==> src/rtl/cpu_pkg.sv <==
// Shared CPU definitions: control-unit opcodes, the canonical NOP word and
// the fetch FSM state encoding.
package cpu_pkg;

  localparam logic [6:0] OP_LD   = 7'b0000000;
  localparam logic [6:0] OP_ST   = 7'b0000100;
  localparam logic [6:0] OP_ADD  = 7'b0001000;
  localparam logic [6:0] OP_SUB  = 7'b0001100;
  localparam logic [6:0] OP_AND  = 7'b0010000;
  localparam logic [6:0] OP_OR   = 7'b0010100;
  localparam logic [6:0] OP_XOR  = 7'b0011000;
  localparam logic [6:0] OP_SLT  = 7'b0011100;
  localparam logic [6:0] OP_ADDI = 7'b0100000;
  localparam logic [6:0] OP_SLL  = 7'b0100100;
  localparam logic [6:0] OP_SRL  = 7'b0101000;
  localparam logic [6:0] OP_BEQ  = 7'b0101100;
  localparam logic [6:0] OP_BNE  = 7'b0110000;
  localparam logic [6:0] OP_JMP  = 7'b0110100;
  localparam logic [6:0] OP_LUI  = 7'b0111000;

  // ADD r0,r0,r0
  localparam logic [31:0] NOP_INSTR = 32'h0000_0008;

  typedef enum logic [1:0] {
    IDLE    = 2'd0,
    FETCH   = 2'd1,
    VALID   = 2'd2,
    DISCARD = 2'd3
  } fetch_state_t;

endpackage

==> src/rtl/instr_fetch_unit_pc_next_sel.sv <==
// Next-PC mux: redirect (word-aligned) beats sequential advance beats hold.
// The increment wraps modulo 2^PC_WIDTH.
module pc_next_sel #(
  parameter int PC_WIDTH = 16,
  parameter int PC_STEP  = 4
) (
  input  logic [PC_WIDTH-1:0] pc,
  input  logic                branch_taken,
  input  logic [PC_WIDTH-1:0] branch_target,
  input  logic                advance,
  output logic [PC_WIDTH-1:0] pc_next
);

  localparam logic [PC_WIDTH-1:0] ALIGN_MASK = ~PC_WIDTH'(3);
  localparam logic [PC_WIDTH-1:0] STEP       = PC_WIDTH'(PC_STEP);

  always_comb begin
    pc_next = pc;
    if (branch_taken)
      pc_next = branch_target & ALIGN_MASK;
    else if (advance)
      pc_next = pc + STEP;
  end

endmodule

==> src/rtl/instr_fetch_unit.sv <==
// Instruction fetch front end: owns the PC, runs the imem req/ack handshake
// and hands one instruction at a time downstream with a valid/stall handshake.
module instr_fetch_unit
  import cpu_pkg::*;
#(
  parameter int                  PC_WIDTH = 16,
  parameter logic [PC_WIDTH-1:0] RESET_PC = '0,
  parameter int                  PC_STEP  = 4
) (
  input  logic                clk,
  input  logic                rst_n,
  output logic                imem_req,
  output logic [PC_WIDTH-1:0] imem_addr,
  input  logic                imem_ack,
  input  logic [31:0]         imem_rdata,
  input  logic                branch_taken,
  input  logic [PC_WIDTH-1:0] branch_target,
  input  logic                stall,
  output logic                instr_valid,
  output logic [31:0]         instr,
  output logic [6:0]          opcode,
  output logic [2:0]          funct3,
  output logic [6:0]          funct7,
  output logic [PC_WIDTH-1:0] pc_out
);

  fetch_state_t        state;
  logic [PC_WIDTH-1:0] pc;
  logic [PC_WIDTH-1:0] pc_next;
  logic                advance;

  assign opcode = instr[6:0];
  assign funct3 = instr[14:12];
  assign funct7 = instr[31:25];

  assign advance = (state == FETCH) && imem_ack;

  pc_next_sel #(
    .PC_WIDTH (PC_WIDTH),
    .PC_STEP  (PC_STEP)
  ) u_pc_next_sel (
    .pc            (pc),
    .branch_taken  (branch_taken),
    .branch_target (branch_target),
    .advance       (advance),
    .pc_next       (pc_next)
  );

  // imem_addr is loaded from pc_next whenever a request is launched, so it
  // always equals the registered pc while FETCH holds the request.
  always_ff @(posedge clk or negedge rst_n) begin
    if (!rst_n) begin
      state       <= IDLE;
      pc          <= RESET_PC;
      imem_req    <= 1'b0;
      imem_addr   <= RESET_PC;
      instr_valid <= 1'b0;
      instr       <= NOP_INSTR;
      pc_out      <= RESET_PC;
    end else begin
      pc <= pc_next;
      if (branch_taken) instr_valid <= 1'b0;
      case (state)
        IDLE: begin
          state     <= FETCH;
          imem_req  <= 1'b1;
          imem_addr <= pc_next;
        end
        FETCH: begin
          if (branch_taken) begin
            if (imem_ack) begin
              imem_addr <= pc_next;
            end else begin
              state    <= DISCARD;
              imem_req <= 1'b0;
            end
          end else if (imem_ack) begin
            state       <= VALID;
            imem_req    <= 1'b0;
            instr       <= imem_rdata;
            pc_out      <= pc;
            instr_valid <= 1'b1;
          end
        end
        VALID: begin
          if (branch_taken || !stall) begin
            state       <= FETCH;
            imem_req    <= 1'b1;
            imem_addr   <= pc_next;
            instr_valid <= 1'b0;
          end
        end
        DISCARD: begin
          // A redirect here only moves pc; the pending ack still has to be
          // absorbed, otherwise a coincident ack would strand the FSM.
          if (imem_ack) begin
            state     <= FETCH;
            imem_req  <= 1'b1;
            imem_addr <= pc_next;
          end
        end
        default: begin
          state    <= IDLE;
          imem_req <= 1'b0;
        end
      endcase
    end
  end

endmodule
==> config.mk <==
export PLATFORM = ihp-sg13g2
export DESIGN_NAME = instr_fetch_unit
export DESIGN_NICKNAME = d
export VERILOG_FILES = /design/src/rtl/cpu_pkg.sv /design/src/rtl/instr_fetch_unit_pc_next_sel.sv /design/src/rtl/instr_fetch_unit.sv
export SDC_FILE = /design/constraint.sdc
export NUM_CORES = 1
export LEC_CHECK = 0
export BUFFER_PORTS_ARGS = -buffer_cell sg13g2_buf_2
export CORE_ASPECT_RATIO = 2
export CORE_MARGIN = 20
export CORE_UTILIZATION = 55
export CTS_BUF_LIST = sg13g2_buf_16
export DETAILED_ROUTE_END_ITERATION = 16
export GPL_TIMING_DRIVEN = 1
export PLACE_DENSITY_LB_ADDON = 0.3
export RECOVER_POWER = 50
export SYNTH_ARGS = -nofsm -noshare
export SYNTH_HDL_FRONTEND = slang
export SYNTH_HIERARCHICAL = 1
export SYNTH_SLANG_ARGS = --single-unit
==> constraint.sdc <==
create_clock -name clk -period 3.93 [get_ports clk]
set_clock_uncertainty 0.15 [all_clocks]
set_input_delay 0.1965 -clock clk [delete_from_list [all_inputs] [get_ports clk]]
set_output_delay 0.1965 -clock clk [all_outputs]
set_load 0.05 [all_outputs]
==> summary.md, run 1 <==
| Metric | Value |
|---|---|
| Startpoint types | flip-flop |
| Fin. max-slew vios | 0 |
| Worst hold-check slack | 24.2 ps |
| Share of layout cells above drive strength 1 | 0.193 |
| Arr. time, crit path | 1820 ps |
| Most common cell after layout, fill and taps aside | buf_1 |
| Pins over their fanout limit | 1 |
| Area growth from synthesis to layout | 26.8% |
| Num CTS Buffers | 17 |
| Avg Cell Area, Syn | 23.8 µm² |
| Seq/Total Area, Yosys | 0.626 |
| Kind of critical path | flip-flop to flip-flop |
| Relative slew slack | 0.871 |
| ANT cells | 0 |
| Mux contribution to synthesized area | 0.176 |
| DPL Wire Length | 9910 µm |
| H-tree depth | 4 |
| Area occupied by multi-input gates | 2030 µm² |
| Syn_nets | 329 |
| Seq cells post-synth | 84 |
| Tap Count | 0 |
| Routed length on Metal3 | 5150 µm |
| Final cell count without fillers | 436 |
| Nets | 479 |
| Skew-Pair Late Insertion Delay | 210 ps |
| Setup TNS | 0 ps |
| Setup violators final | 0 |
| Gpl congestion | 0.555 |
| Synth Instances | 276 |
| Compound-cell area share of the yosys netlist | 0.0406 |
| CTS clk-pin slew, worst paths | 20 ps |
| Max Used Layer | Metal4 |
| Simple-Gate Fraction of Synth Area | 0.0632 |
| Period minus WS final | roughly 1900 ps |
| Grt ovf | 0 |
| Final hold viol count | 0 |
| Max-capacitance violation count | 0 |
| First-pass GRT wire length | roughly 19000 µm |
| Total Routed Length | between 10000 and 15000 µm |
| Drt wl/cell | 28.4 µm |
| CP required | 3870 ps |
| Root buf cell | buf_16 |
| Core Area | between 10000 and 15000 µm² |
| Cell Area, Synth | 6570 µm² |
| Die Wd | 117 µm |
| Antenna violations before repair | 0 |
| ANT nets after route | 0 |
| Post-synthesis xor/xnor area fraction | 0.0287 |
| Number of global-route vias before repair | between 2000 and 3000 |
| GRT Total Usage | 0.0767 |
| Die area | 22800 µm² |
| Overall power | 3.22 mW |
| Failing checks | fanout limit |
| CP max FO | 8 |
| # fillers | 531 |
| Post-route DRC violation count | 0 |
| Placed Cells | 405 |
| Unrepaired setup endpoints after global routing | no |
| Pin count of the biggest net entering global routing | 17 |
| Pleak | 268 nW |
| F_max | 532 MHz |
| I/O pin total | 136 |
| Worst Hold Depth | 3 |
| # rows | 40 |
| Port-buffer cells | roughly 130 |
| Synth cell types | 27 |
| Worst-Margin Slew | 325 ps |
| FF/Latch Area | 4120 µm² |
| Via/cell ratio | approximately 5.6 |
| CP endpoint kind | flip-flop |
| Clk buf depth | 2 |
| Yosys warns | 4 |
| Hold Path Class | input port to flip-flop |
| Pwr Density | 386 nW/µm² |
| Die H | 195 µm |
| Reg2Reg Depth | 8 |
| Sink Count | 84 |
| Most used DFF post-synth | dfrbpq_1 |
| Commonest cells after routing, fill and taps aside | buf_1, dfrbpq_1, buf_2, mux2_1 |
| Starting Density | 0.566 |
| DRT iter0 DRCs | 108 |
| Metal2 Wirelength | 7080 µm |
| Final period utilization | 0.478 |
| CTS tree | built |
| WL Metal4 | approximately 140 µm |
| Drt pass-1 iters | 4 |
| Max VDD drop | 2.36 mV |
| Vias post-DR | 2420 |
| Status | finished with violations |
| Largest family of logic cells by synthesized area | multiplexers |
kinds of logic (layout without fill, tap and decap cells):
group,after synthesis,in the layout
xor+xnor,13,13
mux,63,63
buf+inv,41,201
simple gates,47,47
flops,84,84
compound gates,28,28
cells in the mapped netlist (2+ instances only):
cell type,instances,area (µm²)
mux2_2,9,180
nor2_1,5,36.3
buf_1,23,167
nand2_1,17,123
inv_1,9,49.0
mux2_1,54,980
nand2b_1,5,45.4
a22oi_1,3,32.5
dfrbpq_1,84,4120
xnor2_1,11,160
nand4_1,2,21.8
xor2_1,2,29.0
a21oi_1,2,18.1
nand3b_1,2,25.4
o21ai_1,21,191
nor4_1,2,21.8
a21o_1,2,25.4
nor2b_1,3,27.2
nand3_1,4,36.3
buf_8,6,142
nor3_1,4,36.3
layer usage:
metal | global-route usage | vias up
Metal5 | 0 | -
Metal4 | 0 | 0
Metal3 | 0.111 | 21
Metal2 | 0.208 | 1089
Metal1 | - | 1310
stage by stage:
stage,setup WS [ps],util,area (µm²)
after global routing,1870,0.718,8330
final,2050,0.718,8330
after detailed placement,2000,0.655,7600
after CTS,2020,0.728,8460
after floorplan,2440,-,6570
after global placement,2030,0.655,7600
path summary, 6_finish.rpt:
check / start / end / slack [ps]
worst max-delay path: state[1] / imem_addr[14] / 2050
worst min-delay path: branch_target[3] / pc[3] / 20
worst max register to register: state[1] / imem_addr[14] / 2050
worst min register to register: pc[0] / pc[0] / 140
max in group asynchronous: rst_n / instr[28] / 2580
min in group asynchronous: rst_n / instr[12] / 80
state kept, by name, summed over array words and instances, names as in the netlist:
name	count
instr_valid	1
imem_req	1
imem_addr	16
pc	16
pc_out	16
state	2
instr	32
worst max-delay path, stage by stage (launching register included):
cell and delay, ps:
dfrbpq_1 230, nand3b_1 210, inv_1 140, nand4_1 230, buf_1 200, nor4_2 240
xnor2_1 140, o21ai_1 90, mux2_1 120
power breakdown:
| group | internal [mW] | switching (mW) |
|---|---|---|
| combinational | 0.228 | 0.577 |
| sequential | 1.44 | 0.0780 |
| clock | 0.632 | 0.268 |
| total | 2.30 | 0.923 |
what timing repair did:
action,4_1_cts,5_1_grt
hold endpoints to repair,1,1
setup buffers,0,0
resized for setup,0,0
hold buffers,1,1
cell type report:
cell class	count	share of cell area
clock inverters	12	0.00784
flip-flops and latches	84	0.494
multi-input cells	151	0.244
inverters	9	0.00588
repair buffers	163	0.156
clock buffers	17	0.0925
Note: power is estimated with default switching activity, not from simulation.
==> run 2: changes to the inputs <==
--- a/config.mk
+++ b/config.mk
@@ -8,7 +8,7 @@
 export BUFFER_PORTS_ARGS = -buffer_cell sg13g2_buf_2
 export CORE_ASPECT_RATIO = 2
 export CORE_MARGIN = 20
-export CORE_UTILIZATION = 55
+export CORE_UTILIZATION = 51
 export CTS_BUF_LIST = sg13g2_buf_16
 export DETAILED_ROUTE_END_ITERATION = 16
 export GPL_TIMING_DRIVEN = 1
==> constraint.sdc (replaced) <==
create_clock -name clk -period 1.95 [get_ports clk]
set_clock_uncertainty 0.15 [all_clocks]
set_input_delay 0.0975 -clock clk [delete_from_list [all_inputs] [get_ports clk]]
set_output_delay 0.0975 -clock clk [all_outputs]
set_load 0.05 [all_outputs]
==> run 2 against run 1 <==
  * The flow still finishes with violations (fanout limit)
  * Sequential cell count unchanged
  * Non-clock buffer count increased by 48
  * First-iteration DRC count increased by 16%
  * Largest cell class unchanged
  * Largest power group unchanged
==> summary.md, run 2 (synthesis results as in run 1) <==
| Metric | Value |
|---|---|
| CTS tree | built (unchanged) |
| Most common cell after layout, fill and taps aside | buf_1 (unchanged) |
| Crit-path most repeated cell | buf_1 |
| Worst hold-check slack | 39.8 ps (was 24.2 ps) |
| Max-capacitance violation count | 0 (unchanged) |
| Period minus WS final | 1750 ps (was 1880 ps) |
| Startpoint types | flip-flop (unchanged) |
| Core Area | 12300 µm² (was 11600 µm²) |
| Most flops, register | instr (unchanged) |
| Area growth from synthesis to layout | 38.4% (was 26.8%) |
| Unrepaired setup endpoints after global routing | no (unchanged) |
| Die Wd | 120 µm (was 117 µm) |
| Tap Count | 0 (unchanged) |
| Final WS setup | 199 ps (was 2050 ps) |
| Root buf cell | buf_16 (unchanged) |
| Relative slew slack | 0.847 (was 0.871) |
| CP endpoint kind | flip-flop (unchanged) |
| Worst-Margin Slew | 383 ps (was 325 ps) |
| F_max | 571 MHz (was 532 MHz) |
| Crit path cell chain | nand3b_1, inv_1, nand4_1, buf_1, buf_1, nor3_1, xnor2_1, o21ai_1, mux2_1 (was nand3b_1, inv_1, nand4_1, buf_1, nor4_2, xnor2_1, o21ai_1, mux2_1) |
| Share of the core filled with cells | 0.737 (was 0.718) |
| DRT iter0 DRCs | 125 (was 108) |
| Reg2Reg Depth | 9 (was 8) |
| Post_cts resized | 0 (unchanged) |
| DP Worst Slack | 218 ps (was 2000 ps) |
| Status | finished with violations (unchanged) |
| Worst Setup SP | state[1] (unchanged) |
| Fin. max-slew vios | 0 (unchanged) |
| Setup violators final | 0 (unchanged) |
| Hold Path Class | input port to flip-flop (unchanged) |
| First-pass GRT wire length | 20900 µm (was 18700 µm) |
| Antenna violations before repair | 0 (unchanged) |
| Max VDD drop | 4.13 mV (was 2.36 mV) |
| Setup crit end | imem_addr[7] (was imem_addr[14]) |
| Kind of critical path | flip-flop to flip-flop (unchanged) |
| CP max stage cell | dfrbpq_1 (was nor4_2) |
| Sink Count | 84 (unchanged) |
| Setup TNS | 0 ps (unchanged) |
| Starting Density | 0.532 (was 0.566) |
| Reg-to-Reg Start | state[1] (unchanged) |
| Number of global-route vias before repair | 2796 (was 2598) |
| Share of layout cells above drive strength 1 | 0.171 (was 0.193) |
| Via/cell ratio | 5.56 (was 5.55) |
| ANT cells | 0 (unchanged) |
| Die area | 24100 µm² (was 22800 µm²) |
| Gpl congestion | 0.540 (was 0.555) |
| GRT Total Usage | 0.0822 (was 0.0767) |
| Nets | 527 (was 479) |
| CP max FO | 7 (was 8) |
| I/O pin total | 136 (unchanged) |
| Total Routed Length | 14200 µm (was 12400 µm) |
| # fillers | 547 (was 531) |
| RR Endpoint | imem_addr[7] (was imem_addr[14]) |
| CP required | 1900 ps (was 3870 ps) |
| Die H | 201 µm (was 195 µm) |
| Pleak | 281 nW (was 268 nW) |
| Skew-Pair Late Insertion Delay | 220 ps (was 210 ps) |
| Pin count of the biggest net entering global routing | 17 (unchanged) |
| CTS clk-pin slew, worst paths | 20 ps (about the same) |
| Drt pass-1 iters | 4 (unchanged) |
| # rows | 41 (was 40) |
| Clk buf depth | 2 (unchanged) |
| Failing checks | fanout limit (unchanged) |
| Max reg flops | 32 (unchanged) |
| H-tree depth | 4 (unchanged) |
| Grt ovf | 0 (unchanged) |
| Port-buffer cells | 133 (unchanged) |
| Vias post-DR | 2693 (was 2420) |
| DPL Wire Length | 10200 µm (was 9910 µm) |
| Drt wl/cell | 29.4 µm (was 28.4 µm) |
| Final period utilization | 0.898 (was 0.478) |
| Commonest cells after routing, fill and taps aside | buf_1, dfrbpq_1, buf_2, mux2_1, dlygate4sd3_1 (was buf_1, dfrbpq_1, buf_2, mux2_1) |
| Num CTS Buffers | 17 (unchanged) |
| ANT nets after route | 0 (unchanged) |
| Post-route DRC violation count | 0 (unchanged) |
| Pwr Density | 722 nW/µm² (was 386 nW/µm²) |
| Arr. time, crit path | 1700 ps (was 1820 ps) |
| Pins over their fanout limit | 1 (unchanged) |
| R2r setup slk | 200 ps (was 2050 ps) |
| Max incr delay on CP | 220 ps (was 240 ps) |
| Final hold viol count | 0 (unchanged) |
==> run 2: cell count changes in the layout (fill, tap and decap cells not counted), sizes merged <==
cell	delta
buf	+2
dlygate4sd3	+46
==> run 2: worst max-delay path, delay by kind of cell, from the launching register on <==
family,cells,cell delay [ps]
compound gates,1,90
mux,1,130
buf+inv,3,430
simple gates,3,480
flops,1,220
xor+xnor,1,130
==> run 2: power breakdown <==
part / switching (mW) / total [mW] / internal, mW
registers: 0.169 / 3.06 / 2.89
clock network: 0.543 / 1.82 / 1.27
logic: 1.19 / 1.69 / 0.499
==> run 2: routing by layer <==
layer   global-route usage  vias to the layer above  routed length [µm]
Metal1                   -                     1409                   -
Metal2               0.230                     1231                8270
Metal3               0.113                       53                5690
Metal4                   0                        0                 274
Metal5                   0                        -                   0
==> run 2: layout make-up <==
| class | instances | area, µm² | area share |
|---|---|---|---|
| flip-flops and latches | 84 | 4120 | 0.452 |
| clock buffers | 17 | 771 | 0.0848 |
| inverters | 9 | 49.0 | 0.00538 |
| multi-input cells | 151 | 2030 | 0.223 |
| clock inverters | 12 | 65.3 | 0.00718 |
| repair buffers | 211 | 2070 | 0.227 |
==> run 2: worst min path at each step <==
stage,startpoint,to,depth (start not counted)
detailed placement,imem_rdata[3],instr[3],2
CTS,imem_ack,imem_req,3
global route,stall,instr_valid,4
floorplan,imem_rdata[3],instr[3],1
global placement,imem_rdata[3],instr[3],2
finish,imem_ack,imem_req,3
==> run 2: metrics by stage <==
| step | power, mW | area (µm²) | cells |
|---|---|---|---|
| 5_1_grt | 6.78 | 9100 | 484 |
| 6_report | 6.57 | 9100 | 484 |
| 4_1_cts | 6.73 | 9250 | 484 |
| 3_3_place_gp | 4.80 | 7630 | 407 |
| 2_1_floorplan | 4.31 | 6570 | 276 |
| 3_5_place_dp | 4.83 | 7630 | 407 |
==> run 2: repair_timing <==
| item | CTS | global route |
|---|---|---|
| hold buffers | 48 | 0 |
| endpoints found under the hold margin | 47 | 0 |
| setup buffers | 0 | 0 |
==> run 3: changes to the inputs <==
--- a/config.mk
+++ b/config.mk
@@ -12,7 +12,7 @@
 export CTS_BUF_LIST = sg13g2_buf_16
 export DETAILED_ROUTE_END_ITERATION = 16
 export GPL_TIMING_DRIVEN = 1
-export PLACE_DENSITY_LB_ADDON = 0.3
+export PLACE_DENSITY = 0.82
 export RECOVER_POWER = 50
 export SYNTH_ARGS = -nofsm -noshare
 export SYNTH_HDL_FRONTEND = slang
==> run 3 against run 2 <==
  * The run still ends with fanout limit unresolved
  * Non-clock buffer count is 7 higher
  * Fmax increased by 3.6%
  * First-iteration DRC count down 17%
  * Cell count increased by 1.4%
  * Power is 0.20% higher
  * Cell area increased by 0.66%
  * Count of clock-buffer cells in the layout stayed put
  * Critical endpoint is now imem_addr[11]
  * Largest cell class unchanged
==> summary.md, run 3 (synthesis results as in run 1) <==
| Metric | Value |
|---|---|
| Status | finished with violations (unchanged) |
| Failing checks | fanout limit (unchanged) |
| Most common cell after layout, fill and taps aside | buf_1 (unchanged) |
| Number of global-route vias before repair | 2794 (was 2796) |
| Post_cts resized | 0 (unchanged) |
| Crit path cell chain | nand3b_1, inv_1, nand4_1, buf_1, nor4_1, xnor2_1, o21ai_1, mux2_1 (was nand3b_1, inv_1, nand4_1, buf_1, buf_1, nor3_1, xnor2_1, o21ai_1, mux2_1) |
| Die Wd | 120 µm (unchanged) |
| CTS tree | built (unchanged) |
| Hold Path Class | input port to flip-flop (unchanged) |
| Startpoint types | flip-flop (unchanged) |
| Gpl congestion | 0.536 (was 0.540) |
| Setup violators final | 0 (unchanged) |
| Worst-Margin Slew | 267 ps (was 383 ps) |
| # rows | 41 (unchanged) |
| GRT Total Usage | 0.0831 (was 0.0822) |
| Area occupied by multi-input gates | 2030 µm² (unchanged) |
| Vias post-DR | 2659 (was 2693) |
| First-pass GRT wire length | 21000 µm (was 20900 µm) |
| Most flops, register | instr (unchanged) |
| Area growth from synthesis to layout | 39.3% (was 38.4%) |
| Core Area | 12300 µm² (unchanged) |
| Pins over their fanout limit | 1 (unchanged) |
| Setup TNS | 0 ps (unchanged) |
| Pleak | 281 nW (about the same) |
| Port-buffer cells | 133 (unchanged) |
| Top Family by Delay on Critical Path | simple AND/OR/NAND/NOR gates (unchanged) |
| Drt pass-1 iters | 4 (unchanged) |
| Post-Place Cell Area | 7650 µm² (was 7630 µm²) |
| Max reg flops | 32 (unchanged) |
| Critical path buffers and inverters | 2 (was 3) |
| Unrepaired setup endpoints after global routing | no (unchanged) |
| Nets | 534 (was 527) |
| Skew-Pair Late Insertion Delay | 220 ps (about the same) |
| Period minus WS final | 1690 ps (was 1750 ps) |
| I/O pin total | 136 (unchanged) |
| Share of layout cells above drive strength 1 | 0.159 (was 0.171) |
| Sink Count | 84 (unchanged) |
| Clk buf depth | 2 (unchanged) |
| Max VDD drop | 8.69 mV (was 4.13 mV) |
| Pwr Density | 719 nW/µm² (was 722 nW/µm²) |
| Commonest cells after routing, fill and taps aside | buf_1, dfrbpq_1, mux2_1, dlygate4sd3_1, buf_2 (was buf_1, dfrbpq_1, buf_2, mux2_1, dlygate4sd3_1) |
| Grt ovf | 0 (unchanged) |
| Max incr delay on CP | 230 ps (was 220 ps) |
| Antenna violations before repair | 0 (unchanged) |
| CP max FO | 7 (unchanged) |
| CP max stage cell | dfrbpq_1 (unchanged) |
| DPL Wire Length | 10500 µm (was 10200 µm) |
| CP required | 1890 ps (was 1900 ps) |
| Max-capacitance violation count | 0 (unchanged) |
| Kind of critical path | flip-flop to flip-flop (unchanged) |
| F_max | 591 MHz (was 571 MHz) |
| Num CTS Buffers | 17 (unchanged) |
| Total Routed Length | 14200 µm (about the same) |
| # fillers | 531 (was 547) |
| Relative slew slack | 0.894 (was 0.847) |
| Tap Count | 0 (unchanged) |
| Via/cell ratio | 5.42 (was 5.56) |
| Fin. max-slew vios | 0 (unchanged) |
| Final period utilization | 0.867 (was 0.898) |
| ANT nets after route | 0 (unchanged) |
| H-tree depth | 4 (unchanged) |
| CP endpoint kind | flip-flop (unchanged) |
| FF/Latch Area | 4120 µm² (unchanged) |
| Post-route DRC violation count | 0 (unchanged) |
| Final Cell Area | 9160 µm² (was 9100 µm²) |
| Pin count of the biggest net entering global routing | 17 (unchanged) |
| Die H | 201 µm (unchanged) |
| ANT cells | 0 (unchanged) |
| Starting Density | 0.532 (unchanged) |
| DRT iter0 DRCs | 104 (was 125) |
| Arr. time, crit path | 1630 ps (was 1700 ps) |
| Root buf cell | buf_16 (unchanged) |
| Drt wl/cell | 29.0 µm (was 29.4 µm) |
| Final hold viol count | 0 (unchanged) |
| CTS clk-pin slew, worst paths | 20 ps (about the same) |
| Die area | 24100 µm² (unchanged) |
[run 3: cell count changes in the layout (fill, tap and decap cells not counted), sizes merged]
cell / delta
buf: +5
dlygate4sd3: +2
[run 3: path summary, 6_finish.rpt]
| kind | from | end | slack (ps) | cells past startpoint |
|---|---|---|---|---|
| hold / removal | imem_ack | imem_req | 30 | 3 |
| max in group asynchronous | rst_n | instr[28] | 680 | 4 |
| min in group asynchronous | rst_n | imem_addr[7] | 440 | 2 |
| hold reg to reg | pc[0] | pc[0] | 140 | 1 |
| setup reg to reg | state[1] | imem_addr[11] | 260 | 8 |
| setup / recovery | state[1] | imem_addr[11] | 260 | 8 |
[run 3: repair_timing]
item                       CTS  global route
hold endpoints to repair    48             0
setup endpoints to repair    0             1
setup buffers                0             1
hold buffers                50             0
[run 3: cell type report]
| cell class | instances | share of cell area |
|---|---|---|
| flip-flops and latches | 84 | 0.449 |
| repair buffers | 218 | 0.232 |
| multi-input cells | 151 | 0.222 |
| clock buffers | 17 | 0.0842 |
| clock inverters | 12 | 0.00713 |
| inverters | 9 | 0.00535 |
[run 3: worst register-to-register path: cells and delay by family, from the launching register on]
kind / cells / stage delay (ps)
DFF: 1 / 230
and+or+nand+nor: 3 / 480
AOI/OAI and AO/OA: 1 / 160
xor gates and xnor gates: 1 / 130
buffers and inverters: 2 / 270
muxes: 1 / 160
[run 3: routing by layer]
metal | GRT usage | up-vias | wire length [µm]
Metal5 | 0 | - | 0
Metal4 | 0 | 0 | 52
Metal3 | 0.110 | 16 | 5540
Metal2 | 0.238 | 1212 | 8640
Metal1 | - | 1431 | -
[run 3: through the flow]
step	power (mW)	worst slack (ps)	cells	utilization	hold slack, ps
2_1_floorplan	4.31	458	276	-	19.6
3_3_place_gp	4.80	265	411	0.620	81.1
3_5_place_dp	4.84	188	411	0.620	92.6
4_1_cts	6.74	181	490	0.753	16.6
5_1_grt	6.79	147	491	0.742	33.5
6_report	6.58	259	491	0.742	26.0
[run 3: power breakdown]
| part | internal, mW | switching (mW) | total, mW |
|---|---|---|---|
| clock network | 1.27 | 0.544 | 1.82 |
| logic | 0.502 | 1.19 | 1.70 |
| registers | 2.89 | 0.173 | 3.07 |
